[src/rtl/poly_arith_pkg.sv]
// Shared parameters, coefficient type and modular helper for the polynomial arithmetic blocks.
package poly_arith_pkg;

    localparam int N       = 256;
    localparam int Q       = 3329;
    localparam int COEFF_W = 12;
    localparam int ADDR_W  = 8;

    typedef logic [COEFF_W-1:0] coeff_t;

    localparam logic [COEFF_W:0] Q_EXT = (COEFF_W+1)'(Q);

    // A single conditional subtraction suffices because callers keep x below 2*Q.
    function automatic coeff_t reduce_once(input logic [COEFF_W:0] x);
        logic [COEFF_W:0] y;
        y = (x >= Q_EXT) ? (x - Q_EXT) : x;
        return y[COEFF_W-1:0];
    endfunction

endpackage

[src/rtl/mod_uni_add_sub.sv]
// Two-stage modular adder/subtractor mod Q: raw sum/difference, then one conditional reduction.
module mod_uni_add_sub
    import poly_arith_pkg::*;
(
    input  logic   clk,
    input  logic   rst,
    input  logic   i_valid,
    input  logic   i_is_sub,
    input  coeff_t i_a,
    input  coeff_t i_b,
    output logic   o_valid,
    output coeff_t o_res
);

    logic [COEFF_W:0] w_raw;
    logic [COEFF_W:0] r_raw;
    logic             r_valid_s1;

    // Subtraction is biased by Q so the intermediate never goes negative.
    always_comb begin
        if (i_is_sub) begin
            w_raw = {1'b0, i_a} + Q_EXT - {1'b0, i_b};
        end else begin
            w_raw = {1'b0, i_a} + {1'b0, i_b};
        end
    end

    always_ff @(posedge clk) begin
        if (rst) begin
            r_valid_s1 <= 1'b0;
            r_raw      <= '0;
            o_valid    <= 1'b0;
            o_res      <= '0;
        end else begin
            r_valid_s1 <= i_valid;
            r_raw      <= w_raw;
            o_valid    <= r_valid_s1;
            o_res      <= reduce_once(r_raw);
        end
    end

endmodule

[src/rtl/poly_add_sub_seq.sv]
// Streams A and B coefficient memories through one modular add/sub unit and writes
// the 256 results in index order, signalling completion with a one-cycle done pulse.
module poly_add_sub_seq
    import poly_arith_pkg::*;
(
    input  logic              clk,
    input  logic              rst,
    input  logic              start_i,
    input  logic              is_sub_i,
    output logic              rd_en_o,
    output logic [ADDR_W-1:0] rd_addr_o,
    input  coeff_t            a_rdata_i,
    input  coeff_t            b_rdata_i,
    output logic              wr_en_o,
    output logic [ADDR_W-1:0] wr_addr_o,
    output coeff_t            wr_data_o,
    output logic              busy_o,
    output logic              done_o
);

    typedef enum logic [1:0] {
        IDLE,
        RUN,
        DRAIN,
        DONE
    } state_t;

    localparam logic [ADDR_W-1:0] LAST_ADDR = ADDR_W'(N - 1);

    state_t            r_state;
    logic              r_is_sub;
    logic              r_rd_en_d1;
    logic [ADDR_W-1:0] r_addr_d1;
    logic [ADDR_W-1:0] r_addr_d2;

    // The address holds at the last index after RUN so the counter never wraps.
    always_ff @(posedge clk) begin
        if (rst) begin
            r_state   <= IDLE;
            r_is_sub  <= 1'b0;
            rd_en_o   <= 1'b0;
            rd_addr_o <= '0;
            busy_o    <= 1'b0;
            done_o    <= 1'b0;
        end else begin
            case (r_state)
                IDLE: begin
                    if (start_i) begin
                        r_state   <= RUN;
                        r_is_sub  <= is_sub_i;
                        rd_en_o   <= 1'b1;
                        rd_addr_o <= '0;
                        busy_o    <= 1'b1;
                    end
                end
                RUN: begin
                    if (rd_addr_o == LAST_ADDR) begin
                        r_state <= DRAIN;
                        rd_en_o <= 1'b0;
                    end else begin
                        rd_addr_o <= rd_addr_o + ADDR_W'(1);
                    end
                end
                DRAIN: begin
                    if (wr_en_o && (wr_addr_o == LAST_ADDR)) begin
                        r_state <= DONE;
                        done_o  <= 1'b1;
                    end
                end
                DONE: begin
                    r_state <= IDLE;
                    done_o  <= 1'b0;
                    busy_o  <= 1'b0;
                end
                default: r_state <= IDLE;
            endcase
        end
    end

    // Address and valid delay lines line up with the memory and datapath latency.
    always_ff @(posedge clk) begin
        if (rst) begin
            r_rd_en_d1 <= 1'b0;
            r_addr_d1  <= '0;
            r_addr_d2  <= '0;
            wr_addr_o  <= '0;
        end else begin
            r_rd_en_d1 <= rd_en_o;
            r_addr_d1  <= rd_addr_o;
            r_addr_d2  <= r_addr_d1;
            wr_addr_o  <= r_addr_d2;
        end
    end

    mod_uni_add_sub u_add_sub (
        .clk      (clk),
        .rst      (rst),
        .i_valid  (r_rd_en_d1),
        .i_is_sub (r_is_sub),
        .i_a      (a_rdata_i),
        .i_b      (b_rdata_i),
        .o_valid  (wr_en_o),
        .o_res    (wr_data_o)
    );

endmodule

[config.mk]
export PLATFORM = asap7
export DESIGN_NAME = poly_add_sub_seq
export DESIGN_NICKNAME = d
export VERILOG_FILES = /design/src/rtl/poly_arith_pkg.sv /design/src/rtl/mod_uni_add_sub.sv /design/src/rtl/poly_add_sub_seq.sv
export SDC_FILE = /design/constraint.sdc
export NUM_CORES = 1
export LEC_CHECK = 0
export BUFFER_PORTS_ARGS = -buffer_cell BUFx2_ASAP7_75t_R
export CORE_MARGIN = 2.5
export CORE_UTILIZATION = 64
export CORNER = TC
export CTS_CLUSTER_DIAMETER = 5
export DETAILED_ROUTE_END_ITERATION = 12
export PLACE_DENSITY = 0.88
export SLEW_MARGIN = 20
export SYNTH_ARGS = -nofsm -noshare
export SYNTH_HDL_FRONTEND = slang
export SYNTH_HIERARCHICAL = 1
export SYNTH_MINIMUM_KEEP_SIZE = 0
export SYNTH_SLANG_ARGS = --single-unit
[constraint.sdc]
# times in ps, capacitances in fF
create_clock -name clk -period 570 [get_ports clk]
set_input_delay 28.5 -clock clk [delete_from_list [all_inputs] [get_ports clk]]
set_output_delay 28.5 -clock clk [all_outputs]
set_load 1 [all_outputs]
==> results by group, run 1 <==
Power and ir drop
  – Leak Pwr: 57.1 nW
  – Peak VDD IR: slightly above 0.003 V
  – PwrDens: between 5000 and 6000 mW/mm2

Setup path
  – WP data arrival: 431 ps
  – Crit end category: flop
  – Worst path cell trace: INVx1 > INVx1 > OR3x1 > NOR3x1 > AOI221x1 > AND5x1 > AO21x1
  – Crit path max fanout: 17
  – Crit Path Category: reg2reg
  – CP max stage cell: INVx1
  – Most frequent cell on the critical path: INVx1
  – Max incr delay on CP: 97 ps
  – Startpoint types: flop
  – Required time worst endpoint: 622 ps
  – R2R Path Start: r_is_sub
  – Crit path from: r_is_sub

Drt
  – Vias: 4,361
  – Post-DRT Antenna Nets: 0
  – TritonRoute pass-1 iters: 4
  – WL final: 1120 um
  – M3 WL: about 540 um
  – M4 WL post-DR: ~100 um
  – DRC errors left: 0
  – Wl on M2: 417 um
  – Detailed Route Iter0 Violations: 122
  – Wire per inst: approximately 1.8 um
  – Routed vias/inst: 6.91

Logic synthesis
  – Post-synth top area share: 30.8%
  – Cell count after synthesis: 506
  – Synth unique cells: 44
  – Top cells by area, synth: DFFHQNx1 (31%), XNOR2x2 (6.2%), NOR2x1 (6.0%)
  – Main combinational cell family by area after synthesis: simple AND/OR/NAND/NOR gates
  – Synthesized flop and latch total: 66
  – Mapped Nets: 537
  – Compound-cell area share of the yosys netlist: 20.3%
  – XOR/XNOR Fraction of Synth Area: 9.54%
  – Post-synthesis adder-cell area fraction: 3.73%
  – Simple-gate share of the synthesized area: a little over a quarter
  – Synth Flop Type: DFFHQNx1
  – Avg Inst Size Synth: around 0.12 um2
  – Most area-hungry cell type in the Yosys netlist: DFFHQNx1
  – YS warnings: 33
  – Mapped Area: roughly 63 um2
  – Post-synthesis sequential area ratio: approximately 31%
  – Async set-reset flop share out of synthesis: 0%

Finish
  – Area Growth Syn to Fin: 11.6%
  – Commonest non-fill, non-tap cell in the layout: INVx1
  – N_diodes: 0
  – Share of layout cells above drive strength 1: a little over 40%
  – Commonest cells after routing, fill and taps aside: INVx1 (72), BUFx2 (71), DFFHQNx1 (66)
  – Nets: 587

Timing
  – Minimum clock period after layout: 379 ps
  – Pins Over Slew Limit: 0
  – Setup TNS: 0 ps
  – Slew @ Worst Pin: 235 ps
  – Peak Freq: around 2600 MHz
  – Tcrit/Tclk final: 66.4%
  – Final Hold Vio Count: 0
  – Final Setup Violations: 0
  – Final WS setup: 191 ps
  – Clk_skew: 8.40 ps
  – Worst relative slew slack: between 20% and 30%
  – RSZ-0062 raised after global routing: false

Floorplanning
  – Initial Util: 67.3%
  – IO Pins: 60
  – Core Rows: 35
  – Die H: 14.9 um
  – Die W: 14.9 um
  – Core footprint: 92.9 um2
  – Die Footprint: around 220 um2

Global route
  – Largest net degree at the start of global routing: 45
  – Grt total ovfl: 0
  – Number of global-route vias before repair: 3,972
  – First-pass GRT wire length: 1800 um
  – Overall routing resource usage: roughly 5.9%

Clock network
  – CTS clk-pin slew, worst paths: 44 ps
  – H-tree depth: 3
  – Worst-Skew Late Latency: 67 ps
  – CTS tree: done
  – CTS Sinks: between 60 and 70
  – CTS buffer count: 9
  – Clk root buf: BUFx2
  – Maximum root-to-sink buffer count: 2
  – Post-cts repair resize count: 0

Hold path
  – Worst Hold Class: in2reg
  – Min-delay src: a_rdata_i[0]

Run
  – Max_cap viols: 0

Place
  – Post-Place Worst Slack: 134 ps
  – IO buf count: 59
  – Post-detail-place hpwl: 899 um
  – Final GP Congestion: between 0.5 and 0.6

Outcome
  – Status: completed
[synth_stat cells (all sizes together) (17+ instances only)]
master and count:
NAND2 18, AO21 27, OA21 20, XNOR2 26, AND3 17, BUF 24
OA211 23, AND2 42, NOR2 43, OR3 26, INV 72, DFFHQN 66
[cells by family after synthesis]
logic type / after synthesis
xor gates and xnor gates: 37
and+or+nand+nor: 182
AOI/OAI and AO/OA: 109
buffers and inverters: 96
adders and majority gates: 16
DFF: 66
[final timing paths]
kind / depth (start not counted) / end / slack (ps)
worst min register to register: 1 / r_addr_d2[7] / 42
worst max-delay path: 7 / u_add_sub/r_raw[9] / 191
worst min-delay path: 4 / u_add_sub/r_raw[1] / 8
worst max register to register: 7 / u_add_sub/r_raw[9] / 191
[power breakdown]
group | internal [W] | leakage [nW] | switching (W) | total (W)
Clock | 0.0000732 | 3.39 | 0.0000588 | 0.000132
Combinational | 0.0000633 | 39.1 | 0.0000583 | 0.000122
Sequential | 0.000152 | 14.7 | 0.00000926 | 0.000162
Total | 0.000289 | 57.1 | 0.000126 | 0.000415
[stage by stage]
stage	hold WS (ps)	util [%]	instance area, um2	total power [W]	instances
finish	8.09	75.2	69.8	0.000415	631
global route	2.17	75.2	69.8	0.000427	631
CTS	2.58	75.0	69.7	0.000416	629
detailed placement	49.1	71.8	66.7	0.000289	612
global placement	48.9	71.8	66.7	0.000287	612
floorplan	45.4	-	62.5	0.000273	506
[final cells by class]
class / instances / area [um2]
clock buffers: 12 / 1.97
clock inverters: 4 / 0.904
fillers: 477 / 23.1
inverters: 72 / 3.15
multi-input cells: 344 / 37.9
flip-flops and latches: 66 / 19.2
well taps: 70 / 2.04
repair buffers: 63 / 4.61
[layer usage]
metal	vias up	share of wire [%]	GRT usage (%)
M7	-	0	0
M6	0	0	0
M5	0	4.9	2.51
M4	33	9.2	2.08
M3	254	49	11.6
M2	2277	37	12.6
M1	1797	-	-
[registers in the layout (all words and copies together), names as in the netlist, 2 cells and up]
signal	cells
r_addr_d1	8
r_addr_d2	8
r_state	2
rd_addr_o	8
u_add_sub/o_res	12
u_add_sub/r_raw	13
wr_addr_o	8
[worst max-delay path: cells and delay by family, from the launching register on]
kind,cells,cell delay (ps)
buf+inv,2,152
compound gates,2,42
simple gates,3,108
flops,1,57
[timing repair]
item,CTS,global route
hold buffers,1,2
hold endpoints to repair,1,2
setup buffers,0,0
(Power assumes the default switching activity.)
==> run 2, diff against run 1 <==
--- a/config.mk
+++ b/config.mk
@@ -7,11 +7,11 @@
 export LEC_CHECK = 0
 export BUFFER_PORTS_ARGS = -buffer_cell BUFx2_ASAP7_75t_R
 export CORE_MARGIN = 2.5
-export CORE_UTILIZATION = 64
+export CORE_UTILIZATION = 53
 export CORNER = TC
 export CTS_CLUSTER_DIAMETER = 5
 export DETAILED_ROUTE_END_ITERATION = 12
-export PLACE_DENSITY = 0.88
+export PLACE_DENSITY = 0.78
 export SLEW_MARGIN = 20
 export SYNTH_ARGS = -nofsm -noshare
 export SYNTH_HDL_FRONTEND = slang
==> constraint.sdc (replaced) <==
# times in ps, capacitances in fF
create_clock -name clk -period 305 [get_ports clk]
set_input_delay 15.25 -clock clk [delete_from_list [all_inputs] [get_ports clk]]
set_output_delay 15.25 -clock clk [all_outputs]
set_load 1 [all_outputs]
==> run 2 against run 1 <==
  * Die area is 14% higher
  * Flip-flop and latch count unchanged
  * Utilization decreased by 11 points
  * Largest cell class unchanged
  * Combinational power up 100%
  * Cell area rose by 4.2%
  * Sequential power grew 85%
  * Global-route usage down 0.48 points
  * Non-clock buffer count rose by 34
  * Critical endpoint is now u_add_sub/r_raw[12]
  * Worst hold slack worse by 6.2 ps
  * Register-to-register slack got worse by 170 ps
  * Via count is 1.8% higher
  * First-iteration DRC count decreased by 4.1%
==> results by group, run 2 (synthesis gave the netlist of run 1 again) <==
Finish
  – Largest Register: u_add_sub/r_raw (unchanged)
  – N_diodes: 0 (unchanged)
  – Top flop regs: u_add_sub/r_raw: 13 flops, u_add_sub/o_res: 12 flops (unchanged)
  – Post-route cell area: 72.7 um2 (was 69.8 um2)
  – Commonest cells after routing, fill and taps aside: INVx1 (69), DFFHQNx1 (66), BUFx2 (61) (was INVx1 (72), BUFx2 (71), DFFHQNx1 (66))
  – Max reg flops: 13 (unchanged)
  – Nets: 621 (was 587)
  – Commonest non-fill, non-tap cell in the layout: INVx1 (unchanged)
  – Area Growth Syn to Fin: 16.3% (was 11.6%)
  – Share of layout cells above drive strength 1: 44.9% (was 41.0%)

Clock network
  – Post-cts repair resize count: 0 (unchanged)
  – Clk root buf: BUFx4 (was BUFx2)
  – Total setup buffers inserted after CTS: 0 (unchanged)
  – CTS tree: done (unchanged)
  – H-tree depth: 3 (unchanged)
  – Worst-Skew Late Latency: 63 ps (was 67 ps)
  – CTS Sinks: 66 (unchanged)
  – CTS clk-pin slew, worst paths: 23 ps (was 44 ps)
  – CTS buffer count: 9 (unchanged)
  – Maximum root-to-sink buffer count: 2 (unchanged)
  – Hold_buf cts: 2 (was 1)

Hold path
  – WHS Path Cells: 4 (unchanged)
  – Worst Hold Class: in2reg (unchanged)

Floorplanning
  – Initial Util: 55.0% (was 67.3%)
  – Core footprint: 114 um2 (was 92.9 um2)
  – Die Footprint: 252 um2 (was 222 um2)
  – Die H: 15.9 um (was 14.9 um)
  – IO Pins: 60 (unchanged)
  – Core Rows: 39 (was 35)
  – Die W: 15.9 um (was 14.9 um)

Setup path
  – WP data arrival: 357 ps (was 431 ps)
  – Crit path max fanout: 4 (was 17)
  – Startpoint types: input pin (was flop)
  – Required time worst endpoint: 362 ps (was 622 ps)
  – R2R depth: 7 (unchanged)
  – Crit end category: flop (unchanged)
  – Crit Path Category: in2reg (was reg2reg)

Run
  – Max_cap viols: 0 (unchanged)

Global route
  – Grt total ovfl: 0 (unchanged)
  – First-pass GRT wire length: 1850 um (was 1800 um)
  – Number of global-route vias before repair: 4,040 (was 3,972)
  – Largest net degree at the start of global routing: 44 (was 45)
  – Overall routing resource usage: 5.43% (was 5.92%)

Timing
  – Clk_skew: 4.31 ps (was 8.40 ps)
  – Tcrit/Tclk final: 98.4%
  – Final Hold Vio Count: 0 (unchanged)
  – Setup TNS: 0 ps (unchanged)
  – Peak Freq: 3330 MHz
  – RSZ-0062 raised after global routing: false (unchanged)
  – Pins Over Slew Limit: 0 (unchanged)
  – Slew @ Worst Pin: 95.1 ps (was 235 ps)
  – Final Setup Violations: 0 (unchanged)
  – Minimum clock period after layout: about 300 ps
  – Worst relative slew slack: 70.3% (was 26.5%)

Drt
  – Detailed Route Iter0 Violations: 117 (was 122)
  – WL final: 1140 um (was 1120 um)
  – TritonRoute pass-1 iters: 4 (unchanged)
  – Post-DRT Antenna Nets: 0 (unchanged)
  – DRC errors left: 0 (unchanged)
  – Routed vias/inst: 6.60 (was 6.91)
  – Wire per inst: 1.69 um (was 1.77 um)
  – Vias: 4,439 (was 4,361)

Outcome
  – Status: completed (unchanged)

Place
  – Post-detail-place hpwl: 948 um (was 899 um)
  – IO buf count: 59 (unchanged)
  – Final GP Congestion: 0.505 (was 0.546)
  – DP Area: 70.3 um2 (was 66.7 um2)

Power and ir drop
  – Leak Pwr: 61.5 nW (was 57.1 nW)
  – PwrDens: 10,600 mW/mm2 (was 5950 mW/mm2)
  – Peak VDD IR: 0.00844 V (was 0.00304 V)
  – Tot Pwr: 0.000774 W (was 0.000415 W)
[run 2: cell types whose count changed in the layout (fill, tap and decap cells not counted), moves of 3 or more]
cell | previous run | this run
BUFx3 | 1 | 35
BUFx4 | 0 | 9
BUFx2 | 71 | 61
INVx1 | 72 | 69
INVx3 | 0 | 3
[run 2: critical path, cell delays in order]
cell	delay, ps
BUFx2	24
INVx8	9
AND2x4	19
INVx3	7
FAx1	44
BUFx3	29
AND4x2	19
OR3x1	31
OA211x2	47
OA221x2	44
OR3x1	29
OA211x2	36
[run 2: path summary, 6_finish.rpt]
| kind | startpoint | to | slack [ps] |
|---|---|---|---|
| setup reg to reg | u_add_sub/r_raw[1] | u_add_sub/o_res[7] | 20 |
| setup / recovery | b_rdata_i[3] | u_add_sub/r_raw[12] | 5 |
| hold / removal | is_sub_i | r_is_sub | 2 |
| hold reg to reg | r_addr_d1[6] | r_addr_d2[6] | 46 |
[run 2: area by class of cell]
type	instances	area, um2
Clock buffer	11	1.79
Clock inverter	5	0.481
Fill cell	607	41.0
Inverter	72	3.32
Multi-Input combinational cell	344	38.0
Sequential cell	66	19.2
Tap cell	78	2.27
Timing Repair Buffer	97	7.65
[run 2: power by group]
| group | internal [W] | total [W] | switching (W) |
|---|---|---|---|
| sequential | 0.000286 | 0.000300 | 0.0000146 |
| combinational | 0.000131 | 0.000245 | 0.000114 |
| clock | 0.000127 | 0.000228 | 0.000101 |
[run 2: per-layer routing]
| metal | routed length [um] | GRT usage (%) |
|---|---|---|
| M6 | 0 | 0 |
| M2 | 424 | 11.5 |
| M4 | 100 | 1.48 |
| M7 | 0 | 0 |
| M5 | 61 | 2.49 |
| M3 | 549 | 10.9 |
[run 2: through the flow]
stage	instances	util [%]	worst slack, ps	hold slack [ps]
5_1_grt	673	63.9	0.483	1.37
4_1_cts	673	63.9	7.52	1.76
3_5_place_dp	655	61.8	-56.0	49.1
3_3_place_gp	655	61.8	-51.9	49.0
2_1_floorplan	506	-	-53.6	32.2
6_report	673	63.9	4.92	1.88
==> run 3, diff against run 2 <==
--- a/config.mk
+++ b/config.mk
@@ -5,6 +5,7 @@
 export SDC_FILE = /design/constraint.sdc
 export NUM_CORES = 1
 export LEC_CHECK = 0
+export ABC_AREA = 1
 export BUFFER_PORTS_ARGS = -buffer_cell BUFx2_ASAP7_75t_R
 export CORE_MARGIN = 2.5
 export CORE_UTILIZATION = 53
==> run 3 against run 2 <==
  * Area after synthesis up 2.1%
  * Critical path type is now reg2reg
  * Sequential power rose by 11%
  * Utilization decreased by 0.35 points
  * Non-clock buffer count fell by 23
  * Die area grew 1.4%
  * Highest routed layer unchanged
  * Critical endpoint is now u_add_sub/o_res[7]
  * Worst setup slack improved by 18 ps
  * Via count fell by 4.1%
  * Clock power increased by 6%
  * Worst hold slack better by 0.54 ps
==> results by group, run 3 <==
Logic synthesis
  – Post-synthesis adder-cell area fraction: 1.37% (was 3.73%)
  – Synth unique cells: 31 (was 44)
  – Compound-cell area share of the yosys netlist: 24.7% (was 20.3%)
  – Main combinational cell family by area after synthesis: simple AND/OR/NAND/NOR gates (unchanged)
  – Avg Inst Size Synth: 0.117 um2 (was 0.124 um2)
  – Post-synth top area share: 30.1% (was 30.8%)
  – XOR/XNOR Fraction of Synth Area: 6.78% (was 9.54%)
  – Async set-reset flop share out of synthesis: 0% (unchanged)
  – YS warnings: 33 (unchanged)
  – Post-synthesis sequential area ratio: 30.1% (was 30.8%)
  – Synthesized flop and latch total: 66 (unchanged)
  – Mapped Area: 63.8 um2 (was 62.5 um2)
  – Most area-hungry cell type in the Yosys netlist: DFFHQNx1 (unchanged)
  – Simple-gate share of the synthesized area: 27.6% (was 27.0%)
  – Cell with the most instances after synthesis: INVx1 (unchanged)
  – Mapped Nets: 579 (was 537)
  – Synth Flop Type: DFFHQNx1 (unchanged)
  – Post-synth top cells: INVx1 (105), NOR2x1 (71), DFFHQNx1 (66), AOI21x1 (51), NAND2x1 (51) (was INVx1 (72), DFFHQNx1 (66), NOR2x1 (43), AND2x2 (42), AO21x1 (27))
  – Top cells by area, synth: DFFHQNx1 (30%), NOR2x1 (9.7%), AOI21x1 (9.3%) (was DFFHQNx1 (31%), XNOR2x2 (6.2%), NOR2x1 (6.0%))
  – Cell count after synthesis: 548 (was 506)

Setup path
  – Flop2flop setup slack: 23 ps (was 20 ps)
  – Max incr delay on CP: 62 ps (was 47 ps)
  – WP data arrival: 330 ps (was 357 ps)
  – Levels on crit path: 8 (was 12)
  – Cell family with most CP delay: simple AND/OR/NAND/NOR gates (was compound AO/OA/AOI/OAI gates)
  – Crit Path Category: reg2reg (was in2reg)
  – R2R Path Start: u_add_sub/r_raw[3] (was u_add_sub/r_raw[1])
  – Crit end category: flop (unchanged)
  – R2R depth: 8 (was 7)
  – Required time worst endpoint: 353 ps (was 362 ps)
  – Worst Path Buf+Inv: 1 (was 4)
  – Worst path cell trace: AND4x2 > AO21x2 > NAND2x2 > NAND2x2 > AND2x4 > INVx5 > AO21x1 > AOI21x1 (was BUFx2 > INVx8 > AND2x4 > INVx3 > FAx1 > BUFx3 > AND4x2 > OR3x1 > OA211x2 > OA221x2 > OR3x1 > OA211x2)
  – Startpoint types: flop (was input pin)
  – Crit path max fanout: 11 (was 4)
  – FF-to-FF End: u_add_sub/o_res[7] (unchanged)
  – CP max stage cell: DFFHQNx1 (was OA211x2)
  – Most frequent cell on the critical path: NAND2x2

Drt
  – Detailed Route Iter0 Violations: 59 (was 117)
  – WL final: 1100 um (was 1140 um)
  – TritonRoute pass-1 iters: 4 (unchanged)
  – Routed vias/inst: 6.04 (was 6.60)
  – DRC errors left: 0 (unchanged)
  – Post-DRT Antenna Nets: 0 (unchanged)
  – Wire per inst: 1.57 um (was 1.69 um)
  – Vias: 4,255 (was 4,439)

Clock network
  – H-tree depth: 3 (unchanged)
  – Post-cts repair resize count: 0 (unchanged)
  – Maximum root-to-sink buffer count: 2 (unchanged)
  – CTS clk-pin slew, worst paths: 23 ps (about the same)
  – Hold_buf cts: 6 (was 2)
  – Total setup buffers inserted after CTS: 0 (unchanged)
  – CTS buffer count: 9 (unchanged)
  – CTS tree: done (unchanged)
  – Worst-Skew Late Latency: 63 ps (about the same)
  – CTS Sinks: 66 (unchanged)
  – Clk root buf: BUFx4 (unchanged)

Timing
  – RSZ-0062 raised after global routing: false (unchanged)
  – Final Hold Vio Count: 0 (unchanged)
  – Tcrit/Tclk final: 92.5% (was 98.4%)
  – Final WS setup: 22.9 ps (was 4.92 ps)
  – Final Setup Violations: 0 (unchanged)
  – Pins Over Slew Limit: 0 (unchanged)
  – Slew @ Worst Pin: 123 ps (was 95.1 ps)
  – Worst relative slew slack: 61.5% (was 70.3%)
  – Min Hold Slack: 2.43 ps (was 1.88 ps)
  – Minimum clock period after layout: 282 ps (was 300 ps)
  – Clk_skew: 5.36 ps (was 4.31 ps)
  – Setup TNS: 0 ps (unchanged)
  – Peak Freq: 3550 MHz (was 3330 MHz)

Place
  – DP Area: 70.0 um2 (was 70.3 um2)
  – IO buf count: 59 (unchanged)
  – Post-detail-place hpwl: 940 um (was 948 um)
  – Final GP Congestion: 0.529 (was 0.505)
  – Placed Cells: 682 (was 655)
  – Post-Place Worst Slack: 12.5 ps (was -56.0 ps)

Power and ir drop
  – Internal Power: 0.000596 W (was 0.000544 W)
  – Logic pwr share: 38.3% (was 31.7%)
  – Clk pwr share: 26.0% (was 29.5%)
  – Peak VDD IR: 0.00732 V (was 0.00844 V)
  – Leak Pwr: 58.0 nW (was 61.5 nW)
  – Share of power burned in registers: 35.7% (was 38.8%)
  – Sw frac: 36.0% (was 29.7%)
  – Sw Pwr: 0.000336 W (was 0.000230 W)
  – PwrDens: 12,800 mW/mm2 (was 10,600 mW/mm2)

Floorplanning
  – Initial Util: 55.6% (was 55.0%)
  – IO Pins: 60 (unchanged)
  – Die W: 16.0 um (was 15.9 um)
  – Die H: 16.0 um (was 15.9 um)
  – Core Rows: 39 (unchanged)
  – Core footprint: 115 um2 (was 114 um2)
  – Die Footprint: 255 um2 (was 252 um2)

Hold path
  – WHS Endpoint: u_add_sub/r_raw[1] (was r_is_sub)
  – Worst Hold Class: in2reg (unchanged)
  – Min-delay src: b_rdata_i[1] (was is_sub_i)
  – WHS Path Cells: 4 (unchanged)

Finish
  – Post-route cell area: 73.0 um2 (was 72.7 um2)
  – Area Growth Syn to Fin: 14.4% (was 16.3%)
  – Commonest cells after routing, fill and taps aside: INVx1 (105), NOR2x1 (71), DFFHQNx1 (66) (was INVx1 (69), DFFHQNx1 (66), BUFx2 (61))
  – N_diodes: 0 (unchanged)
  – Max reg flops: 13 (unchanged)
  – Largest Register: u_add_sub/r_raw (unchanged)
  – Share of layout cells above drive strength 1: 27.5% (was 44.9%)
  – Non-filler cells, final: 704 (was 673)
  – Top flop regs: u_add_sub/r_raw: 13 flops, u_add_sub/o_res: 12 flops (unchanged)
  – Commonest non-fill, non-tap cell in the layout: INVx1 (unchanged)
  – Nets: 652 (was 621)

Global route
  – Number of global-route vias before repair: 4,107 (was 4,040)
  – Largest net degree at the start of global routing: 22 (was 44)
  – Overall routing resource usage: 5.33% (was 5.43%)
  – First-pass GRT wire length: 1860 um (was 1850 um)
  – Grt total ovfl: 0 (unchanged)

Run
  – Max_cap viols: 0 (unchanged)

Outcome
  – Status: completed (unchanged)
-- run 3: through the flow --
| step | total power [W] | utilization, % |
|---|---|---|
| after global routing | 0.000966 | 63.6 |
| after global placement | 0.000695 | 60.9 |
| after CTS | 0.000937 | 63.6 |
| final | 0.000933 | 63.6 |
| after detailed placement | 0.000700 | 60.9 |
| after floorplan | 0.000652 | - |
-- run 3: power by group through the flow --
stage / Clock [W] / Sequential (W) / Combinational, W
finish: 0.000242 / 0.000333 / 0.000357
global placement: 0 / 0.000344 / 0.000351
CTS: 0.000245 / 0.000333 / 0.000359
floorplan: 0 / 0.000343 / 0.000308
global route: 0.000254 / 0.000335 / 0.000377
detailed placement: 0 / 0.000345 / 0.000355
-- run 3: how the worst max path moves through the flow --
stage                        from                  end  slack, ps
2_1_floorplan  u_add_sub/r_raw[0]   u_add_sub/o_res[3]         12
5_1_grt        u_add_sub/r_raw[3]   u_add_sub/o_res[7]         14
3_5_place_dp         b_rdata_i[3]  u_add_sub/r_raw[10]         12
3_3_place_gp         b_rdata_i[3]   u_add_sub/r_raw[8]         15
4_1_cts        u_add_sub/r_raw[3]   u_add_sub/o_res[7]         23
6_report       u_add_sub/r_raw[3]   u_add_sub/o_res[7]         23
-- run 3: final cells by class --
| class | count | area [um2] |
|---|---|---|
| fill | 602 | 41.8 |
| multi-input combinational | 362 | 38.6 |
| sequential | 66 | 19.2 |
| timing repair buffer | 74 | 5.53 |
| inverter | 108 | 4.81 |
| tap | 78 | 2.27 |
| clock buffer | 12 | 2.00 |
| clock inverter | 4 | 0.612 |
-- run 3: routing by layer --
| layer | vias up | routed length (um) | track usage, % |
|---|---|---|---|
| M7 | - | 0 | 0 |
| M1 | 1856 | - | - |
| M2 | 2214 | 445 | 11.8 |
| M5 | 0 | 49 | 2.00 |
| M3 | 149 | 518 | 10.2 |
| M4 | 36 | 89 | 1.88 |
| M6 | 0 | 0 | 0 |
-- run 3: worst min-delay path, stage by stage --
cell and delay [ps]:
BUFx2 18, NOR2x1 11, NOR2x1 12, OA21x2 24
-- run 3: kinds of logic after synthesis --
kind of cell	Yosys count
XOR/XNOR	27
AND/OR/NAND/NOR	186
flip-flops	66
AO/OA/AOI/OAI	144
buffers and inverters	120
adder cells (fa/ha/maj)	5
